**config.mk**
```make
export PLATFORM = asap7
export DESIGN_NAME = rs_cmd_conditioner
export DESIGN_NICKNAME = d
export VERILOG_FILES = /design/src/rtl/rs_cmd_conditioner_pkg.sv /design/src/rtl/rs_cmd_conditioner_debounce_chan.sv /design/src/rtl/rs_cmd_conditioner.sv
export SDC_FILE = /design/constraint.sdc
export NUM_CORES = 1
export LEC_CHECK = 0
export ABC_CLOCK_PERIOD_IN_PS = 140
export CAP_MARGIN = 20
export CORE_UTILIZATION = 47
export CORNER = BC
export CTS_CLUSTER_DIAMETER = 20
export DETAILED_ROUTE_END_ITERATION = 10
export DONT_BUFFER_PORTS = 1
export GPL_ROUTABILITY_DRIVEN = 0
export GPL_TIMING_DRIVEN = 0
export PLACE_DENSITY = 0.74
export SLEW_MARGIN = 20
export SYNTH_ARGS = -nofsm -noshare
export SYNTH_HDL_FRONTEND = slang
export SYNTH_SLANG_ARGS = --single-unit
```
**constraint.sdc**
```tcl
# times in ps, capacitances in fF
create_clock -name clk -period 140 [get_ports clk]
set_input_delay 21 -clock clk [delete_from_list [all_inputs] [get_ports clk]]
set_output_delay 21 -clock clk [all_outputs]
set_load 5 [all_outputs]
```
**src/rtl/rs_cmd_conditioner_pkg.sv**
```systemverilog
// Shared state encoding and resolution rule for the R-S latch command conditioner.
// The state code doubles as the {r_out, s_out} output pair.
package rs_pkg;

  typedef enum logic [1:0] {
    ST_HOLD = 2'b00,
    ST_SET  = 2'b01,
    ST_RST  = 2'b10
  } state_e;

  localparam int DEF_DB_CYCLES   = 16;
  localparam int DEF_SYNC_STAGES = 2;

  // Maps a debounced {r,s} pair to a latch command; S=R=1 never leaves as 11.
  function automatic state_e resolve(input logic s, input logic r, input logic rDominant);
    state_e res;
    case ({r, s})
      2'b01:   res = ST_SET;
      2'b10:   res = ST_RST;
      2'b11:   res = rDominant ? ST_RST : ST_HOLD;
      default: res = ST_HOLD;
    endcase
    return res;
  endfunction

endpackage

```
**src/rtl/rs_cmd_conditioner_debounce_chan.sv**
```systemverilog
// One switch channel: multi-flop synchroniser followed by a persistence debouncer.
// A new level is accepted only after it has differed from the stable level for DB_CYCLES cycles.
module debounce_chan
  import rs_pkg::*;
#(
  parameter int SYNC_STAGES = DEF_SYNC_STAGES,
  parameter int DB_CYCLES   = DEF_DB_CYCLES
) (
  input  logic clk,
  input  logic rst,
  input  logic raw,
  output logic stable
);

  localparam int CNT_W = $clog2(DB_CYCLES);
  localparam logic [CNT_W-1:0] CNT_MAX = CNT_W'(DB_CYCLES - 1);

  logic [SYNC_STAGES-1:0] r_sync;
  logic [CNT_W-1:0]       r_cnt;
  logic                   r_stable;
  logic                   w_synced;

  always_ff @(posedge clk) begin
    if (rst) begin
      r_sync <= '0;
    end else begin
      r_sync <= {r_sync[SYNC_STAGES-2:0], raw};
    end
  end

  assign w_synced = r_sync[SYNC_STAGES-1];

  // Any cycle of agreement restarts the count, so short bounces never reach CNT_MAX.
  always_ff @(posedge clk) begin
    if (rst) begin
      r_cnt    <= '0;
      r_stable <= 1'b0;
    end else if (w_synced == r_stable) begin
      r_cnt <= '0;
    end else if (r_cnt == CNT_MAX) begin
      r_stable <= w_synced;
      r_cnt    <= '0;
    end else begin
      r_cnt <= r_cnt + CNT_W'(1);
    end
  end

  assign stable = r_stable;

endmodule

```
**src/rtl/rs_cmd_conditioner.sv**
```systemverilog
// Conditions raw S/R switches into clean latch levels, entry strobes and a conflict flag.
// Outputs are all registered so the latch never sees a combinational glitch.
module rs_cmd_conditioner
  import rs_pkg::*;
#(
  parameter int SYNC_STAGES = DEF_SYNC_STAGES,
  parameter int DB_CYCLES   = DEF_DB_CYCLES,
  parameter int R_DOMINANT  = 1
) (
  input  logic clk,
  input  logic rst,
  input  logic sw_s_raw,
  input  logic sw_r_raw,
  output logic s_out,
  output logic r_out,
  output logic set_pls,
  output logic rst_pls,
  output logic conflict
);

  localparam logic R_DOM = (R_DOMINANT != 0);

  logic   w_stableS;
  logic   w_stableR;
  state_e r_state;
  state_e w_nextState;
  logic   w_setPlsNext;
  logic   w_rstPlsNext;
  logic   r_setPls;
  logic   r_rstPls;
  logic   r_conflict;
  logic [1:0] w_stateBits;

  debounce_chan #(
    .SYNC_STAGES(SYNC_STAGES),
    .DB_CYCLES  (DB_CYCLES)
  ) u_db_s (
    .clk   (clk),
    .rst   (rst),
    .raw   (sw_s_raw),
    .stable(w_stableS)
  );

  debounce_chan #(
    .SYNC_STAGES(SYNC_STAGES),
    .DB_CYCLES  (DB_CYCLES)
  ) u_db_r (
    .clk   (clk),
    .rst   (rst),
    .raw   (sw_r_raw),
    .stable(w_stableR)
  );

  // Strobes are computed from the transition so they land in the same cycle as the new state.
  always_comb begin
    w_nextState  = r_state;
    w_setPlsNext = 1'b0;
    w_rstPlsNext = 1'b0;
    w_nextState  = resolve(w_stableS, w_stableR, R_DOM);
    w_setPlsNext = (w_nextState == ST_SET) && (r_state != ST_SET);
    w_rstPlsNext = (w_nextState == ST_RST) && (r_state != ST_RST);
  end

  always_ff @(posedge clk) begin
    if (rst) begin
      r_state    <= ST_HOLD;
      r_setPls   <= 1'b0;
      r_rstPls   <= 1'b0;
      r_conflict <= 1'b0;
    end else begin
      r_state    <= w_nextState;
      r_setPls   <= w_setPlsNext;
      r_rstPls   <= w_rstPlsNext;
      r_conflict <= w_stableS & w_stableR;
    end
  end

  assign w_stateBits = r_state;
  assign s_out       = w_stateBits[0];
  assign r_out       = w_stateBits[1];
  assign set_pls     = r_setPls;
  assign rst_pls     = r_rstPls;
  assign conflict    = r_conflict;

endmodule

```
== Word level (Yosys, flattened, before mapping) ==
Index checks and enable logic that the tools add are counted.
W data, S select, Z words.
Word-level totals
  word-level logic and storage cells: 34
  bits in registers: 19
  output and inout bits: 5
Operators by class
  bitwise gates (word level): 3
  reduce and logical (&&, ||, !) cells: 7
  multiplexer cells: 1
  eq/ne operators: 11
  add/subtract/negate cells: 2
Operators by type and width (number)
  $add A4 B1 Y4 const B: 2
  $eq A4 B4 Y1 const B: 2
  $eq A2 B2 Y1 const B: 3
  $reduce_or A3 Y1: 2
  $eq A2 B1 Y1 const B: 2
  $pmux W2 S2: 1
  $reduce_and A2 Y1: 2
  $eq A1 B1 Y1: 2
  $logic_and A1 B1 Y1: 2
  $ne A2 B1 Y1 const B: 1
  $ne A2 B2 Y1 const B: 1
  $not A1 Y1: 2
  $reduce_or A2 Y1: 1
  $and A1 B1 Y1: 1

== Depth between registers and ports, before layout ==
Gate-level depths: netlist of run 1.
  depth in word-level cells: 5
  gate-level depth with buffers: 4

== Cells and area by module ==
From an unflattened synthesis of run 1, not the netlist that was laid out.
Second synthesis, totals
  cells, all modules: 67
  area, all modules: 9.798 um^2
By module, submodules not included
  debounce_chan: area each 3.732 um^2, cells each 25, sequential area each 2.041 um^2, instances 2
  rs_cmd_conditioner: area each 2.333 um^2, cells each 17, sequential area each 1.458 um^2, instances 1

== Least setup slack after synthesis of run 1 ==
Ideal clock, no wire load.
  path kind: register -> register
  start: reg u_db_s.r_cnt[0]
  end: reg u_db_s.r_stable (netlist: u_db_s.stable)
  path buffers: 0
  data arrival time: 107.3 ps
  setup time: 15.2 ps
  path slack: 17.5 ps
  cell stages (with the launch flop): 4
  period minus slack after synthesis: 122.5 ps
  data required time: 124.8 ps
  cell sequence: DFFHQNx1 > OR4x1 > NAND2x1 > OA211x2
On the way
  longest elaborated chain between the ends: 2
RTL lines
  start: declaration: line rs_cmd_conditioner_debounce_chan.sv:19  | logic [CNT_W-1:0] r_cnt;
  start signal: assignment: line rs_cmd_conditioner_debounce_chan.sv:44  | r_cnt <= r_cnt + CNT_W'(1);
  $eq A4 B4 Y1: line rs_cmd_conditioner_debounce_chan.sv:40  | end else if (r_cnt == CNT_MAX) begin
  $reduce_and A2 Y1 (no line)
  end signal: assignment: line rs_cmd_conditioner_debounce_chan.sv:41  | r_stable <= w_synced;
  end: declaration: line rs_cmd_conditioner_debounce_chan.sv:20  | logic r_stable;
No other way between the ends.
A chain may end at the register's enable or synchronous reset.

== Final worst setup path of run 1 ==
Same ends and word-level chain as after synthesis.

==> flow_results.org, run 1 <==
** Global routing
- First-pass GRT wire length :: 209 µm
- Via count of the first global-routing pass :: 537
- Aggregate global-route resource usage :: 0.0400
- Pin count of the biggest net entering global routing :: 12
- Overflow left after global routing :: 0

** Routing
- Total iterations of the first detailed-routing run :: 2
- Detail-routed net length per standard cell :: 1.12 µm
- Total number of vias :: 517
- Number of antenna-violating nets in the routed design :: 0
- DR DRC count :: 0
- The final layout contains routed wiring with a total length of 118 µm.
- Drt first-iter violations :: 15
- Via-per-instance ratio :: 4.92

** Clocking
- Maximum buffer depth of the clock tree :: 2
- Clock latency on the worst-skew pair, taken at its later pin, is 34 ps.
- Clock sink total :: 19
- TritonCTS built the clock tree.
- Clock-pin slew was measured on the worst setup and hold paths at 25 ps.
- H-tree depth :: 1
- Root buffer cell :: BUFx2_ASAP7_75t_R
- Post-CTS repair timing setup buffer count :: 0
- Number of clock buffers inserted by TritonCTS :: 3

** Synthesis
- #FFs+latches synth :: 19
- Synthesized net count :: 68
- Register area share after synthesis :: 0.562
- Post-synth cell types :: 19
- For this run, the number of Yosys warnings is 1.
- Post-synthesis area per instance :: 0.154 µm²
- The synthesized netlist occupies a cell area of 9.86 µm².
- The cell count after synthesis came out at 64.

** Timing
- Once routing completed, OpenROAD measured the worst setup slack at 14.6 ps.
- Count of final max-slew check failures :: 0
- The worst pin sits at a relative slew slack of 0.879.
- Final setup violation count :: 0
- Setup TNS Final :: 0 ps
- Unrepaired setup endpoints after global routing :: no
- For the pin with the worst max-slew slack, the measured transition is 38.7 ps.
- For the final database, setup skew stands at 2.82 ps.
- For the finished layout, the period the worst path requires is 125 ps.
- Final hold violations :: 0
- Final clock period utilization by the worst path :: 0.896
- Timing would allow up to 7980 MHz.

** Critical path
- Startpoint Class :: register
- For flop-to-flop paths, the worst setup slack is 15 ps.
- STA classifies the critical path endpoint as a register.
- Crit path cell chain :: OR4x1 > NAND2x1 > OA211x2
- STA puts the critical path data required time at 169 ps.
- The slowest stage of the critical path is the DFFHQNx1_ASAP7_75t_R cell.
- The setup path with the least slack is of type reg -> reg.
- Crit path max fanout :: 5
- Data on the critical path arrives at its endpoint at 154 ps.
- In this design, the stage delay of the slowest critical-path cell is 52 ps.

** Finish
- Compared with the post-synthesis result, the final layout area differs by 17.8%.
- For this run, the post-layout net count is 78.
- N_diodes :: 0
- Final cell count without fillers :: 105
- Of the cells placed in the final design, the portion with a size suffix greater than 1 is 0.301.

** Worst hold path
- The min-delay analysis places its worst path in the category in -> reg.

** Placement
- Post-DP HPWL :: 88.9 µm
- Prior to clock tree synthesis, the placed netlist has a worst setup slack of 10.6 ps.
- Port buffer count :: 0
- Counting tap cells, the placed design contains a total of 96 instances.

** Floorplan
- Initial Utilization :: 0.503
- Floorplan die area :: 43.3 µm²
- The floorplan has 16 rows.
- Width of the die :: 6.58 µm
- The total area inside the core boundary comes to 19.6 µm².
- Io pins :: 9
- Die Y :: 6.58 µm

** Run status
- Run status :: complete, no violations

** Power
- The worst-case IR drop observed on VDD is 0.00788 V.
- Leakage :: 0.00661 µW
- Power density over cell area :: 31,300 nW/µm²

** Job
- Across the run, the number of max-cap violations was 0.
[flip-flops by register name, indices dropped and copies added, names as in the netlist]
signal,flops
u_db_r.r_cnt,4
u_db_s.r_cnt,4
r_state,2
u_db_r.r_sync,2
u_db_s.r_sync,2
conflict,1
rst_pls,1
set_pls,1
u_db_r.stable,1
u_db_s.stable,1
[cells in the mapped netlist]
library cell          count  area share
DFFHQNx1_ASAP7_75t_R     19        0.56
AO21x1_ASAP7_75t_R        1      0.0089
XOR2x1_ASAP7_75t_R        2       0.036
OAI21x1_ASAP7_75t_R       2       0.024
AND2x2_ASAP7_75t_R        4       0.036
OR3x1_ASAP7_75t_R         2       0.018
OA211x2_ASAP7_75t_R       1       0.012
XOR2x2_ASAP7_75t_R        2       0.033
OR3x2_ASAP7_75t_R         1       0.010
AND3x4_ASAP7_75t_R        1       0.021
NAND2x1_ASAP7_75t_R       3       0.027
NOR2x1_ASAP7_75t_R        3       0.027
AND3x1_ASAP7_75t_R        8       0.071
INVx4_ASAP7_75t_R         1      0.0089
NOR3x1_ASAP7_75t_R        1       0.016
OR4x1_ASAP7_75t_R         2       0.021
INVx1_ASAP7_75t_R         8       0.036
BUFx6f_ASAP7_75t_R        1       0.015
OA21x2_ASAP7_75t_R        2       0.021
[final timing paths]
path	depth (start not counted)	endpoint	from
max	3	u_db_s.stable	u_db_s.r_cnt[0]
min	3	u_db_r.r_sync[1]	rst
max reg2reg	3	u_db_s.stable	u_db_s.r_cnt[0]
min reg2reg	1	u_db_r.r_sync[1]	u_db_r.r_sync[0]
[cell type report]
class	count	area (µm²)
plain buffers	1	0.146
clock buffers	4	0.452
fillers	97	7.99
inverters	9	0.437
multi-input cells	35	3.73
flip-flops and latches	19	5.54
well taps	32	0.933
repair buffers	5	0.365
[per-layer routing]
metal  GRT usage  wire length (µm)  up-vias
M5        0.0203                 4        0
M4        0.0267                11        7
M2        0.0768                45      270
M6             0                 0        0
M7             0                 0        -
M3        0.0741                56       21
M1             -                 -      219
[what timing repair did]
item	in CTS	in global routing
gates resized for setup	0	0
hold buffers	5	0
hold endpoints to repair	5	0
[power breakdown]
| part | total (µW) | switching, µW | internal, µW | leakage, µW |
|---|---|---|---|---|
| Combinational | 14.4 | 6.38 | 7.97 | 0.00313 |
| Sequential | 208 | 2.50 | 205 | 0.00312 |
| Clock | 141 | 64.1 | 77.2 | 0.000359 |
| Total | 363 | 73.0 | 290 | 0.00661 |
[layout by cell type (no fill, tap or decap)]
| cell | Yosys | routed |
|---|---|---|
| OA211x2_ASAP7_75t_R | 1 | 1 |
| INVx1_ASAP7_75t_R | 8 | 8 |
| OAI21x1_ASAP7_75t_R | 2 | 2 |
| OR3x1_ASAP7_75t_R | 2 | 2 |
| INVx4_ASAP7_75t_R | 1 | 1 |
| AO21x1_ASAP7_75t_R | 1 | 1 |
| AND2x2_ASAP7_75t_R | 4 | 4 |
| BUFx12_ASAP7_75t_R | 0 | 1 |
| NOR3x1_ASAP7_75t_R | 1 | 1 |
| BUFx2_ASAP7_75t_R | 0 | 8 |
| NOR2x1_ASAP7_75t_R | 3 | 3 |
| BUFx6f_ASAP7_75t_R | 1 | 1 |
| XOR2x2_ASAP7_75t_R | 2 | 2 |
| OA21x2_ASAP7_75t_R | 2 | 2 |
| DFFHQNx1_ASAP7_75t_R | 19 | 19 |
| XOR2x1_ASAP7_75t_R | 2 | 2 |
| AND3x1_ASAP7_75t_R | 8 | 8 |
| OR3x2_ASAP7_75t_R | 1 | 1 |
| AND3x4_ASAP7_75t_R | 1 | 1 |
| OR4x1_ASAP7_75t_R | 2 | 2 |
| NAND2x1_ASAP7_75t_R | 3 | 3 |
[metrics by stage]
stage | hold WS (ps) | util | instance area, µm² | total power, µW
after global routing | 4.38 | 0.592 | 11.6 | 372
final | 5.13 | 0.592 | 11.6 | 363
after CTS | 4.12 | 0.592 | 11.6 | 365
after detailed placement | 23.4 | 0.551 | 10.8 | 227
after floorplan | 23.2 | - | 9.86 | 226
after global placement | 23.2 | 0.551 | 10.8 | 227
[worst max-delay path: cells and delay by family (launching register included)]
family	cells	cell delay, ps
AO/OA/AOI/OAI	1	21
flip-flops	1	52
AND/OR/NAND/NOR	2	47
[cell families (layout without fill, tap and decap cells)]
| family | Yosys count | after routing | share of synthesized area |
|---|---|---|---|
| AO/OA/AOI/OAI | 6 | 6 | 0.0651 |
| XOR/XNOR | 4 | 4 | 0.0680 |
| buffers and inverters | 10 | 19 | 0.0592 |
| flip-flops | 19 | 19 | 0.562 |
| AND/OR/NAND/NOR | 25 | 25 | 0.246 |
Power figures use the tool's default switching activity.
==> run 2, diff against run 1 <==
Settings changed: CTS_BUF_LIST set to BUFx4_ASAP7_75t_R BUFx8_ASAP7_75t_R.
==> run 2 against run 1 <==
Combinational power about the same. Largest power group unchanged. Register-to-register slack about the same. Final area is 0.75% lower. Non-clock buffer count unchanged. Sequential share of layout area increased by 0.36 points. Clock-buffer cell count is 1 lower. Global-route usage increased by 0.19 points. Highest routed layer unchanged.
==> flow_results.org, run 2 (synthesized netlist as in run 1, its figures left out) <==
** Floorplan
- Io pins :: 9
- Die Y :: 6.58 µm
- Placement Rows :: 16
- Initial Utilization :: 0.503
- The floorplan step defined a core boundary enclosing 19.6 µm².
- The floorplan step defined a die boundary enclosing 43.3 µm².
- The die is 6.58 µm wide.

** Clocking
- In this run the number of H-tree levels came out at 1.
- Post-CTS sizing :: 0
- Clock-pin slew was measured on the worst setup and hold paths at 17 ps.
- Counting every sink on the clock net gives 19.
- No sink is reached through more buffers than the 2 on the longest clock path.
- Once the clock tree was built, the setup fixing pass inserted 0 buffers.
- Number of clock buffers inserted by TritonCTS :: 3
- Root buffer cell :: BUFx4_ASAP7_75t_R
- Skew-Pair Late Insertion Delay :: 39 ps
- TritonCTS built the clock tree.

** Global routing
- Via count of the first global-routing pass :: 546
- Entering global routing, the biggest net connects 12 pins.
- The first global-routing pass estimated 216 µm of wire.
- Across every metal layer, demand over resource in global routing totals 0.0419.
- After global routing the overflow that remains totals 0.

** Timing
- Timing would allow up to 8040 MHz.
- For the final routed database, the setup TNS stands at 0 ps.
- Actual transition at the worst max-transition pin :: 40.0 ps
- Final clock skew :: 2.61 ps
- Setup violations remaining at the end of the flow were counted as 0.
- Count of final max-slew check failures :: 0
- Max transition margin :: 0.875
- Final clock period utilization by the worst path :: 0.889
- After layout, the minimum clock period comes to 124 ps.
- Setup repair after global routing left no endpoint under its margin.
- The number of failing hold endpoints at the final stage came to 0.

** Critical path
- Counting cells, the worst reg-to-reg path comes to 3.
- Along the worst path, the maximum fanout reaches 5.
- In this run the critical register-to-register path is launched from u_db_s.r_cnt[0].
- Startpoint Class :: register
- Endpoint kind of the worst setup timing path :: register
- The critical path in this run is classified as reg -> reg.
- Capture point of the worst reg-to-reg path :: u_db_s.stable
- CP arrival :: 158 ps
- Required time at the endpoint of the critical path :: 173 ps
- Setup slack of the worst register-to-register path :: 16 ps

** Finish
- Final cell count without fillers :: 105
- N_diodes :: 0
- Top Registers :: u_db_r.r_cnt: 4 flops, u_db_s.r_cnt: 4 flops
- Final std cell area, no fill :: 11.5 µm²
- From synthesis to final layout, the design area changed by 16.9%.
- Leaving out fill and tap cells, the most frequent cell in the layout is DFFHQNx1_ASAP7_75t_R.
- In the final layout, the share of cells above drive strength 1 is 0.301.
- Count of nets after finishing :: 78
- In the layout the commonest cells are 19 x DFFHQNx1_ASAP7_75t_R, 8 x INVx1_ASAP7_75t_R, 8 x AND3x1_ASAP7_75t_R, 5 x BUFx2_ASAP7_75t_R, 4 x AND2x2_ASAP7_75t_R.

** Routing
- Number of antenna-violating nets in the routed design :: 0
- Detailed routing placed a total of 10 µm of wire on M4.
- DR DRC count :: 0
- Total number of vias :: 527
- After detailed routing, the average wire length per cell comes to 1.16 µm.
- Wires add up to 122 µm.
- Drt first-iter violations :: 11
- Total iterations of the first detailed-routing run :: 2
- M2 wire length :: 45 µm
- Via-per-instance ratio :: 5.02
- M3 Wirelength :: 60 µm
- Uppermost layer routed :: M5

** Power
- For this design the static power due to leakage is 0.00651 µW.
- Worst ir drop on vdd :: 0.00875 V
- For this design the ratio of total power to cell area is 29,600 nW/µm².
- Post-layout total power :: 341 µW

** Job
- The tool flagged a number of max-cap violations equal to 0.

** Worst hold path
- Kind of path behind the tightest hold check :: in -> reg
- Along the worst hold path, the cell count comes to 3.
- The worst hold path begins at rst.
- Hold-critical path endpoint :: u_db_r.r_sync[1]

** Placement
- Input and output buffers added on the ports amount to 0.
- Summing all placed instances gives a cell area of 10.8 µm².
- Post-DP HPWL :: 88.9 µm
- In this run, placement finished with an instance count of 96.

** Run status
- Run status :: complete, no violations
-- run 2: layout make-up --
| type | count | area [µm²] |
|---|---|---|
| inverters | 9 | 0.437 |
| repair buffers | 5 | 0.365 |
| multi-input cells | 35 | 3.73 |
| clock buffers | 3 | 0.306 |
| flip-flops and latches | 19 | 5.54 |
| fillers | 101 | 8.08 |
| plain buffers | 1 | 0.146 |
| clock inverters | 1 | 0.0583 |
| well taps | 32 | 0.933 |
-- run 2: power breakdown --
part	internal, µW	switching, µW
registers	206	2.49
clock network	53.9	64.2
logic	7.97	6.38
total	268	73.1
-- run 2: repair_timing --
| action | 4_1_cts | 5_1_grt |
|---|---|---|
| hold buffers | 5 | 0 |
| endpoints found under the hold margin | 6 | 0 |
| setup endpoints to repair | 0 | 0 |
-- run 2: critical path, stage by stage (launching register included) --
cell and delay, ps:
DFFHQNx1_ASAP7_75t_R 50, OR4x1_ASAP7_75t_R 37, NAND2x1_ASAP7_75t_R 10, OA211x2_ASAP7_75t_R 21
-- run 2: worst max-delay path by stage --
stage	start	to	slack, ps	depth (start not counted)
finish	u_db_s.r_cnt[0]	u_db_s.stable	16	3
global route	u_db_s.r_cnt[0]	u_db_s.stable	13	3
CTS	u_db_s.r_cnt[0]	u_db_s.stable	15	3
detailed placement	u_db_s.r_cnt[0]	u_db_s.stable	11	3
global placement	u_db_s.r_cnt[0]	u_db_s.stable	15	3
floorplan	u_db_s.r_cnt[0]	u_db_s.stable	17	3
-- run 2: per-stage QoR --
stage	utilization	hold WS, ps	setup slack [ps]
floorplan	-	23.2	17.5
finish	0.588	0.930	15.6
CTS	0.588	1.02	15.3
global placement	0.551	23.2	14.8
global route	0.588	1.55	13.0
detailed placement	0.551	23.4	10.6
-- run 2: metal layers --
layer	global-route usage	up-vias
M1	-	219
M2	0.0786	280
M3	0.0786	20
M4	0.0208	8
M5	0.0294	0
M6	0	0
M7	0	-
==> run 3, diff against run 2 <==
Settings changed: CORE_ASPECT_RATIO set to 0.9, CORE_UTILIZATION 47 to 55, CTS_CLUSTER_DIAMETER 20 to unset, PLACE_DENSITY 0.74 to 0.83.
==> run 3 against run 2 <==
Worst hold slack better by 1.5 ps. Final cell count shrank 3.8%. Routed wire length shrank 2.5%. Clock-buffer cell count is 1 higher. Combinational power barely moved. Non-clock buffer count unchanged. Largest cell class unchanged. Largest power group unchanged. Highest routed layer unchanged.
==> flow_results.org, run 3 (synthesized netlist as in run 1, its figures left out) <==
** Floorplan
- After floorplanning, the core was sized to cover 16.7 µm².
- The initial utilization of the core area, before any placement, comes to 0.589.
- The die covers 38.9 µm².
- Die Y :: 6.02 µm
- Width of the die :: 6.46 µm
- In this run the core area contains 14 standard-cell rows.
- 9 I/O pins were placed.

** Clocking
- In this run the deepest clock path goes through 2 buffers.
- Counting every sink on the clock net gives 19.
- Clock-pin slew was measured on the worst setup and hold paths at 15 ps.
- CTS tree :: done
- Post-CTS sizing :: 0
- Number of clock buffers inserted by TritonCTS :: 3
- In this run the number of H-tree levels came out at 1.
- The clock reaches the later pin of the worst-skew pair after 38 ps.
- The root buffer cell chosen for the clock tree is BUFx4_ASAP7_75t_R.

** Finish
- Final std cell area, no fill :: 11.4 µm²
- The number of antenna diodes in the final layout is 0.
- The top cell types in the final layout, fill and taps aside, are 19 x DFFHQNx1_ASAP7_75t_R, 8 x INVx1_ASAP7_75t_R, 8 x AND3x1_ASAP7_75t_R, 5 x BUFx2_ASAP7_75t_R.
- Layout cell share with drive strength beyond 1 :: 0.301
- P&R area growth vs syn :: 16.1%
- Top Registers :: u_db_r.r_cnt: 4 flops, u_db_s.r_cnt: 4 flops
- For this run, the post-layout net count is 78.
- Most common cell after layout, fill and taps aside :: DFFHQNx1_ASAP7_75t_R
- Excluding fillers, the count of instances in the completed layout stands at 101.

** Placement
- Dpl cells :: 92
- Post-DP HPWL :: 92.8 µm
- At the placement stage, the worst setup path has a slack of 10.8 ps.
- Port buffering added 0 buffers.
- Placed cell area :: 10.7 µm²

** Power
- Leakage :: 0.00655 µW
- In this run the power density over the cells is 30,800 nW/µm².
- The completed layout was analyzed and its total power is 352 µW.
- Worst ir drop on vdd :: 0.0122 V

** Global routing
- In the global route stage, overall resource usage came out at 0.0425.
- First-pass GRT wire length :: 208 µm
- Entering global routing, the biggest net connects 11 pins.
- The via count of the first global-routing pass was 547.
- Overflow left after global routing :: 0

** Routing
- Dividing the detail-routed via count by the number of cells gives 5.10.
- For this run, the detailed router's first-pass iteration total came to 2.
- Detailed routing inserted a total of 515 vias.
- After detailed routing, the number of remaining DRC violations is 0.
- Detail-routed net length per standard cell :: 1.18 µm
- The detailed router finished its first iteration with 2 violations.
- In this run the remaining antenna-violating nets after routing total 0.
- Wire length after detailed routing :: 119 µm

** Critical path
- CP arrival :: 156 ps
- Kind of critical path :: reg -> reg
- Setup slack of the worst register-to-register path :: 16 ps
- The worst setup path is launched from a register.
- STA puts the critical path data required time at 172 ps.
- Along the worst path, the maximum fanout reaches 5.
- Endpoint kind of the worst setup timing path :: register

** Timing
- Max transition margin :: 0.877
- The number of pins exceeding their max-slew limit in the final report was 0.
- Final worst path period need :: 124 ps
- Min setup slack post-route :: 15.8 ps
- Final clock period utilization by the worst path :: 0.887
- Setup violations remaining at the end of the flow were counted as 0.
- Actual transition at the worst max-transition pin :: 39.5 ps
- Summed over all failing endpoints, the final setup total negative slack is 0 ps.
- Unrepaired setup endpoints after global routing :: no
- Static timing analysis puts the maximum clock frequency at 8050 MHz.
- The number of failing hold endpoints at the final stage was 0.
- On the final layout, the worst clock skew is 1.74 ps.

** Job
- Max-cap violations in this run came to 0.

** Worst hold path
- Kind of path behind the tightest hold check :: in -> reg

** Run status
- The run finished with clean final reports.
run 3: cell count changes in the layout (fill, tap and decap cells not counted):
cell / change
INVx2_ASAP7_75t_R: -1
BUFx4_ASAP7_75t_R: +1
run 3: path summary, 6_finish.rpt:
kind	from	end	cells after the start
hold / removal	rst	u_db_r.r_sync[1]	3
hold reg to reg	u_db_s.r_sync[0]	u_db_s.r_sync[1]	1
setup reg to reg	u_db_s.r_cnt[0]	u_db_s.stable	3
setup / recovery	u_db_s.r_cnt[0]	u_db_s.stable	3
run 3: repair_timing:
action	CTS	global route
endpoints found under the hold margin	6	0
hold buffers	5	0
setup buffers	0	0
run 3: area by class of cell:
class / count / area (µm²)
Multi-Input combinational cell: 35 / 3.73
Tap cell: 28 / 0.816
Inverter: 9 / 0.437
Sequential cell: 19 / 5.54
Buffer: 1 / 0.146
Timing Repair Buffer: 5 / 0.365
Fill cell: 87 / 5.29
Clock buffer: 4 / 0.408
run 3: report_power, final:
group / internal (µW) / total [µW] / switching, µW
sequential: 206 / 209 / 2.56
combinational: 7.97 / 14.2 / 6.27
clock: 68.3 / 129 / 60.6
total: 283 / 352 / 69.5
run 3: per-layer routing:
layer	vias to the layer above	global-route usage	wire [µm]
M5	0	0.0103	1
M4	4	0.0271	10
M7	-	0	0
M2	271	0.0693	43
M6	0	0	0
M1	221	-	-
M3	19	0.0987	64
run 3: per-stage QoR:
stage / hold WS (ps) / utilization
final: 2.48 / 0.684
after CTS: 2.51 / 0.684
after detailed placement: 23.3 / 0.638
after global routing: 2.11 / 0.684
after floorplan: 23.2 / -
after global placement: 23.2 / 0.638
run 3: critical path, cell delays in order (launching register included):
cell and delay [ps]:
DFFHQNx1_ASAP7_75t_R 50, OR4x1_ASAP7_75t_R 37, NAND2x1_ASAP7_75t_R 10, OA211x2_ASAP7_75t_R 21
